--- src/rtl/mem_access_unit.sv ---
// mem_access_unit: MEM stage with a data-memory handshake FSM, branch/jump redirect and the MEM/WB register.
// Define MEM_TIMEOUT_EN to give up on an access after 16 BUSY edges and pulse mem_err.
module mem_access_unit (
    input  logic        clk,
    input  logic        rst_n,
    input  logic        MenWrtoMe,
    input  logic        MentoRegtoMe,
    input  logic        RegWrtoMe,
    input  logic        BtoMe,
    input  logic        zerotoMe,
    input  logic        JtoMe,
    input  logic        jrtoMe,
    input  logic        jartoMe,
    input  logic [4:0]  rwtoMe,
    input  logic [31:0] ALUout,
    input  logic [31:0] busBtoMe,
    input  logic [31:0] busAtoMe,
    input  logic [31:0] pcNewtoMe,
    input  logic [31:0] BpctoMe,
    input  logic [31:0] JpctoMe,
    output logic        dm_req,
    output logic        dm_we,
    output logic [31:0] dm_addr,
    output logic [31:0] dm_wdata,
    input  logic        dm_ack,
    input  logic [31:0] dm_rdata,
    output logic        mem_stall,
    output logic        jumpSuccess,
    output logic        Jr_jump,
    output logic [31:0] pcTarget,
`ifdef MEM_TIMEOUT_EN
    output logic        mem_err,
`endif
    output logic        RegWrtoWb,
    output logic [4:0]  rwtoWb,
    output logic [31:0] wbData
);
    typedef enum logic {IDLE, BUSY} state_t;
    state_t      state;
    logic        done;
    logic        memop;
    logic        timeout;
    logic        bubble;
    logic [31:0] rdata_q;
`ifdef MEM_TIMEOUT_EN
    logic [3:0]  cnt;
    assign timeout = state == BUSY && !dm_ack && cnt == 4'hF;
    assign bubble  = mem_err;
`else
    assign timeout = 1'b0;
    assign bubble  = 1'b0;
`endif
    assign memop       = MenWrtoMe | MentoRegtoMe;
    assign mem_stall   = (state == IDLE && memop && !done) || state == BUSY;
    assign jumpSuccess = (BtoMe & zerotoMe) | JtoMe;
    assign Jr_jump     = jrtoMe;
    assign pcTarget    = jrtoMe ? busAtoMe : JtoMe ? JpctoMe : BpctoMe;

    // Handshake FSM: issue on a fresh memop, hold the request until ack (or timeout), then flag done for one edge
    always_ff @(negedge clk or negedge rst_n) begin
        if (!rst_n) begin
            state    <= IDLE;
            done     <= 1'b0;
            dm_req   <= 1'b0;
            dm_we    <= 1'b0;
            dm_addr  <= '0;
            dm_wdata <= '0;
            rdata_q  <= '0;
`ifdef MEM_TIMEOUT_EN
            cnt      <= '0;
            mem_err  <= 1'b0;
`endif
        end else begin
            done <= 1'b0;
`ifdef MEM_TIMEOUT_EN
            cnt     <= (state == BUSY && !dm_ack) ? cnt + 4'd1 : 4'd0;
            mem_err <= timeout;
`endif
            if (state == IDLE) begin
                if (memop && !done) begin
                    state    <= BUSY;
                    dm_req   <= 1'b1;
                    dm_we    <= MenWrtoMe;
                    dm_addr  <= {ALUout[31:2], 2'b00};
                    dm_wdata <= busBtoMe;
                end
            end else if (dm_ack) begin
                state   <= IDLE;
                dm_req  <= 1'b0;
                done    <= 1'b1;
                rdata_q <= dm_rdata;
            end else if (timeout) begin
                state  <= IDLE;
                dm_req <= 1'b0;
                done   <= 1'b1;
            end
        end
    end

    // MEM/WB register: advance when not stalled, otherwise insert a bubble and keep the data
    always_ff @(negedge clk or negedge rst_n) begin
        if (!rst_n) begin
            RegWrtoWb <= 1'b0;
            rwtoWb    <= '0;
            wbData    <= '0;
        end else if (mem_stall || bubble) begin
            RegWrtoWb <= 1'b0;
        end else begin
            RegWrtoWb <= RegWrtoMe;
            rwtoWb    <= rwtoMe;
            wbData    <= jartoMe ? pcNewtoMe : MentoRegtoMe ? rdata_q : ALUout;
        end
    end
endmodule

--- config.mk ---
export PLATFORM = asap7
export DESIGN_NAME = mem_access_unit
export DESIGN_NICKNAME = d
export VERILOG_FILES = /design/src/rtl/mem_access_unit.sv
export SDC_FILE = /design/constraint.sdc
export NUM_CORES = 1
export LEC_CHECK = 0
export ABC_AREA = 1
export BUFFER_PORTS_ARGS = -buffer_cell BUFx4_ASAP7_75t_R
export CAP_MARGIN = 15
export CORE_ASPECT_RATIO = 1.5
export CORE_UTILIZATION = 40
export CORNER = TC
export DETAILED_ROUTE_END_ITERATION = 16
export PLACE_DENSITY = 0.73
export SETUP_SLACK_MARGIN = 40.0
export SKIP_CTS_REPAIR_TIMING = 1
export SYNTH_ARGS = -nofsm -noshare
export SYNTH_HDL_FRONTEND = slang
export SYNTH_SLANG_ARGS = --single-unit
--- constraint.sdc ---
# times in ps, capacitances in fF
create_clock -name clk -period 610 [get_ports clk]
set_input_delay 91.5 -clock clk [delete_from_list [all_inputs] [get_ports clk]]
set_output_delay 91.5 -clock clk [all_outputs]
set_load 5 [all_outputs]
==> results of run 1 <==
==> final timing paths <==
kind	startpoint	to	cells after the start
hold / removal	dm_wdata[2]	dm_wdata[2]	1
max in group asynchronous	rst_n	rdata_q[13]	2
setup / recovery	done	mem_stall	4
setup reg to reg	state	rdata_q[8]	7
min in group asynchronous	rst_n	dm_wdata[10]	1
hold reg to reg	dm_wdata[2]	dm_wdata[2]	1
==> worst reg2reg max path: cells and delay by family, from the launching register on <==
kind / cells / stage delay [ps]
buffers and inverters: 4 / 187
and+or+nand+nor: 2 / 71
DFF: 1 / 62
AOI/OAI and AO/OA: 1 / 19
==> state kept, by name, summed over array words and instances, names as in the netlist <==
register	flops
dm_wdata	32
dm_we	1
state	1
dm_addr	30
RegWrtoWb	1
dm_req	1
rwtoWb	5
done	1
rdata_q	32
wbData	32
==> placed cells by master, fill, tap and decap left out <==
| cell | n |
|---|---|
| BUFx2 | 1 |
| INVx3 | 5 |
| NOR2x2 | 1 |
| AND3x1 | 1 |
| BUFx3 | 113 |
| AO21x1 | 64 |
| TIEHIx1 | 136 |
| AOI21x1 | 102 |
| INVx5 | 3 |
| OA21x2 | 1 |
| TIELOx1 | 2 |
| BUFx24 | 1 |
| AND2x2 | 33 |
| BUFx6f | 113 |
| BUFx10 | 20 |
| BUFx4 | 274 |
| OR2x2 | 32 |
| OAI21x1 | 96 |
| NAND2x1 | 161 |
| INVx2 | 32 |
| DFFASRHQNx1 | 136 |
| NOR2x1 | 69 |
| INVx1 | 214 |
==> layer usage <==
metal / track usage, % / wire length (um)
M2: 18.30 / 935
M3: 19.73 / 1561
M4: 9.286 / 551
M5: 7.653 / 300
M6: 0 / 0
M7: 0 / 0
==> power groups by stage <==
stage	sequential, uW	clock [uW]	combinational (uW)
3_5_place_dp	482	51.0	703
2_1_floorplan	473	51.0	450
5_1_grt	478	401	960
3_3_place_gp	481	51.0	697
6_report	472	371	925
4_1_cts	479	374	704
==> area by class of cell <==
class	count	area, um^2
Fill cell	1521	97.10
Multi-Input combinational cell	560	54.84
Timing Repair Buffer	502	54.70
Sequential cell	136	51.55
Clock inverter	146	6.707
Tie cell	138	6.036
Inverter	108	5.190
Tap cell	152	4.432
Clock buffer	20	4.214
==> per-stage QoR <==
step                      TNS [ps]  cell area, um^2  cells  hold slack (ps)
after floorplan                  0            122.1   1004            54.80
final                       -42.89            187.7   1762            56.94
after global placement           0            162.9   1494            56.09
after global routing        -56.18            187.7   1762            58.50
after detailed placement         0            162.9   1494            56.53
after CTS                   -65.29            173.8   1659            56.15
==> cells by family after synthesis <==
kind of cell / Yosys count
and+or+nand+nor: 297
AOI/OAI and AO/OA: 263
buffers and inverters: 170
DFF: 136
other: 2
==> impl_metrics.tcl, run 1 <==
set metrics [dict create \
    arrival_ps 561 \
    hold_viol 0 \
    yosys-top-cells-area "DFFASRHQNx1, NAND2x1, AOI21x1" \
    hold_path_class "flop to flop" \
    insertion_delay_ps 97 \
    synth_area_um2 116.1 \
    cp-end-kind "output port" \
    synthArstFlopShare_pct 100.0 \
    num_vias 10250 \
    pre_cts_slack_ps 29.41 \
    htree_levels 4 \
    synth_compound_area_share_pct 24.80 \
    cpMaxStageDelayCell "DFFASRHQNx1" \
    drc 0 \
    status "finished with violations" \
    synth-simple-area-share_pct 22.43 \
    finalWorstSetupSlack_ps -42.89 \
    crit_top_cell "BUFx6f" \
    firstDrtPassIters 3 \
    power_leakage_uw 0.1507 \
    grt_max_degree 66 \
    areaGrowthSynthToFinish_pct 61.65 \
    switching_share_pct 40.19 \
    syn_avg_cell_area_um2 0.1338 \
    slew_violations 0 \
    hpwl_mm 2.556 \
    coreArea_um2 284.8 \
    numCtsBuffers 17 \
    crit_path_max_fanout 5 \
    yosysWarnings 1 \
    synth_top_area_cell "DFFASRHQNx1" \
    place.gp.congestion 0.5876 \
    clkTransAtPathRegs_ps 10 \
    grt_pass1_wl_mm 5.004 \
    antenna_cells 0 \
    syn_inst 868 \
    critPathMaxStageDelay_ps 57 \
    start_util_pct 40.77 \
    clockBufferDepth 2 \
    critical_path_required_ps 519 \
    ys_ff_latch 136 \
    total_power_uw 1768 \
    ctsRootBufferMaster "BUFx4" \
    die_h_um 22.87 \
    final_nets 1839 \
    synthXorXnorAreaFrac_pct 0 \
    clockPowerShare_pct 21.0 \
    power.density_nw_per_um2 9423 \
    post_synth_fa_ha_maj_area_fraction_pct 0 \
    r2r_setup_slack_ps 247 \
    power.switching_uw 710.6 \
    drive_above_1_share_pct 39.07 \
    cts_tree "done" \
    wl_per_cell_um 1.901 \
    viasPerCell 5.818 \
    slew_headroom_pct 47.94 \
    grt_setup_unrepaired "yes" \
    seq_area_frac_synth_pct 44.41 \
    internal-power_uw 1058 \
    critPathLaunchType "flop" \
    p_seq_share_pct 26.7 \
    pin_count 379 \
    critPathBufInv 2 \
    synth_top_area_share_pct 44.41 \
    pwr-share-comb_pct 52.3 \
    dominantRegCellSynth "DFFASRHQNx1" \
    ys_types 19 \
    synth_most_common_cell "NAND2x1" \
    critPathKind "flop to output port" \
    worstMarginPinSlew_ps 166.6 \
    dieArea_um2 363.8 \
    final-setup-viol-count 1 \
    ir_worst_vdd_v 0.003367 \
    violations "setup timing" \
    antenna_left 0 \
    synth_commonest_cells "NAND2x1, DFFASRHQNx1, INVx1, AOI21x1, OAI21x1" \
    track_usage_pct 10.96 \
    grt_pass1_vias 9994 \
    finish.utilization_pct 65.90 \
    die_x_um 15.91 \
    grt_overflow_total 0 \
    synth_comb_area_leader "compound AO/OA/AOI/OAI gates" \
    drt_iter0_drc 199 \
    num_rows 76 \
    numClockSinks 136 \
    max_cap_viol_count 0 \
    port-buffer-count 376 \
    crit_chain "OAI21x1 -> NAND2x1 -> BUFx6f -> BUFx6f" \
    finalClockSkew_ps 7.061 \
    routed_wl_mm 3.350 \
    crit_family "flip-flops" \
]
Power figures use the tool's default switching activity.
==> run 2, diff against run 1 <==
- SETUP_SLACK_MARGIN: 40.0 -> not set
==> run 2 against run 1 <==
  * The run still ends with setup timing unresolved
  * Critical path type unchanged
  * Combinational power shrank 18%
  * Cell area shrank 4.0%
  * Critical endpoint unchanged
  * Clock skew grew 0.57 ps
  * Highest routed layer unchanged
  * Global-route usage is essentially flat
  * Clock power grew 22%
  * Sequential share of layout area grew 1.1 points
  * Via count shrank 3.2%
  * Sequential power is essentially flat
  * Wire length shrank 2.0%
  * Cell count shrank 3.1%
  * Worst hold slack lost 1.1 ps
  * Power shrank 5.0%
==> impl_metrics.tcl, run 2 (synthesis gave the netlist of run 1 again) <==
set metrics [dict create \
    status "finished with violations" \
    violations "setup timing" \
    grt_pass1_vias 10030 \
    ir_worst_vdd_v 0.003286 \
    placed_area_um2 163.0 \
    areaGrowthSynthToFinish_pct 55.17 \
    port-buffer-count 376 \
    die_x_um 15.91 \
    final_nets 1782 \
    hpwl_mm 2.541 \
    finalWorstSetupSlack_ps -34.89 \
    top_regs "dm_wdata: 32 flops, rdata_q: 32 flops, wbData: 32 flops" \
    whs_ps 55.79 \
    finalSetupTns_ps -34.89 \
    pin_count 379 \
    max_cap_viol_count 0 \
    critPathLaunchType "flop" \
    critical_path_required_ps 519 \
    final_cell_mix "BUFx4, INVx1, NAND2x1" \
    num_vias 9919 \
    final_area_um2 180.2 \
    grt_overflow_total 0 \
    drt_iter0_drc 123 \
    slew_violations 0 \
    wl_per_cell_um 1.924 \
    antenna_left 0 \
    cpMaxStageDelayCell "DFFASRHQNx1" \
    fillers 1557 \
    critPathMaxStageDelay_ps 57 \
    routed_wl_mm 3.284 \
    grt_pass1_wl_mm 5.004 \
    pwr-share-comb_pct 45.0 \
    place.gp.congestion 0.5893 \
    crit_top_cell "BUFx6f" \
    power_leakage_uw 0.1371 \
    cts_tree "done" \
    insertion_delay_ps 96 \
    viasPerCell 5.811 \
    crit_chain "OAI21x1 -> NAND2x1 -> BUFx6f -> BUFx6f" \
    clkTransAtPathRegs_ps 10 \
    drive_above_1_share_pct 35.24 \
    antenna_cells 0 \
    power.density_nw_per_um2 9323 \
    ctsRootBufferMaster "BUFx4" \
    finalClockSkew_ps 7.635 \
    cp-end-kind "output port" \
    total_power_uw 1680 \
    slew_headroom_pct 47.56 \
    clockPowerShare_pct 26.9 \
    die_h_um 22.87 \
    grt_setup_unrepaired "yes" \
    numCtsBuffers 17 \
    worstMarginPinSlew_ps 167.8 \
    drc 0 \
    numClockSinks 136 \
    crit_path_max_fanout 8 \
    p_seq_share_pct 28.1 \
    internal-power_uw 1004 \
    grt_max_degree 66 \
    critPathKind "flop to output port" \
    clockBufferDepth 2 \
    coreArea_um2 284.8 \
    firstDrtPassIters 4 \
    track_usage_pct 10.94 \
    htree_levels 4 \
    switching_share_pct 40.20 \
    start_util_pct 40.77 \
    power.switching_uw 675.1 \
    dieArea_um2 363.8 \
    mostFrequentLayoutCell "BUFx4" \
    hold_path_class "flop to flop" \
    num_rows 76 \
    final-setup-viol-count 1 \
    hold_viol 0 \
    arrival_ps 553 \
]
[run 2: changes by cell type in the layout (fill, tap and decap cells not counted), sizes merged]
| cell | change |
|---|---|
| CKINVDC | +2 |
| BUF | -52 |
| INV | -5 |
[run 2: final cells by class]
type                    count  area (um^2)  area share, %
clock inverters           143        7.013          3.893
clock buffers              25        6.167          3.423
multi-input cells         560        54.84          30.44
repair buffers            445        45.31          25.15
well taps                 152        4.432          2.460
inverters                 108        4.797          2.663
tie cells                 138        6.036          3.351
flip-flops and latches    136        51.55          28.62
[run 2: final timing paths]
path | startpoint | end | slack (ps) | cells after the start
setup / recovery | done | mem_stall | -35 | 4
hold / removal | dm_wdata[23] | dm_wdata[23] | 56 | 1
setup reg to reg | state | rdata_q[11] | 257 | 7
hold reg to reg | dm_wdata[23] | dm_wdata[23] | 56 | 1
max in group asynchronous | rst_n | rdata_q[18] | 201 | 2
min in group asynchronous | rst_n | rwtoWb[0] | 316 | 1
[run 2: through the flow]
| stage | instances | util (%) | setup WS (ps) |
|---|---|---|---|
| finish | 1707 | 63.26 | -34.89 |
| global route | 1707 | 63.26 | -45.49 |
| CTS | 1662 | 61.84 | -68.94 |
| detailed placement | 1495 | 57.22 | 2.148 |
| global placement | 1495 | 57.22 | 7.576 |
| floorplan | 1004 | - | 34.14 |
[run 2: metal layers]
layer  vias to the layer above  GRT usage (%)  wire (um)
M1                        3917              -          -
M2                        4997          19.17        966
M3                         745          20.46       1552
M4                         260          7.809        491
M5                           0          7.104        273
M6                           0              0          0
M7                           -              0          0
[run 2: critical path: cells and delay by family, from the launching register on]
| family | cells | cell delay, ps |
|---|---|---|
| compound gates | 1 | 22 |
| buf+inv | 2 | 45 |
| simple gates | 1 | 25 |
| flops | 1 | 57 |
[run 2: power groups by stage]
| stage | registers, uW | logic (uW) | clock network, uW |
|---|---|---|---|
| 6_report | 473 | 755 | 451 |
| 5_1_grt | 479 | 788 | 479 |
| 4_1_cts | 480 | 706 | 454 |
| 3_5_place_dp | 483 | 704 | 51.0 |
| 3_3_place_gp | 482 | 698 | 51.0 |
| 2_1_floorplan | 473 | 450 | 51.0 |
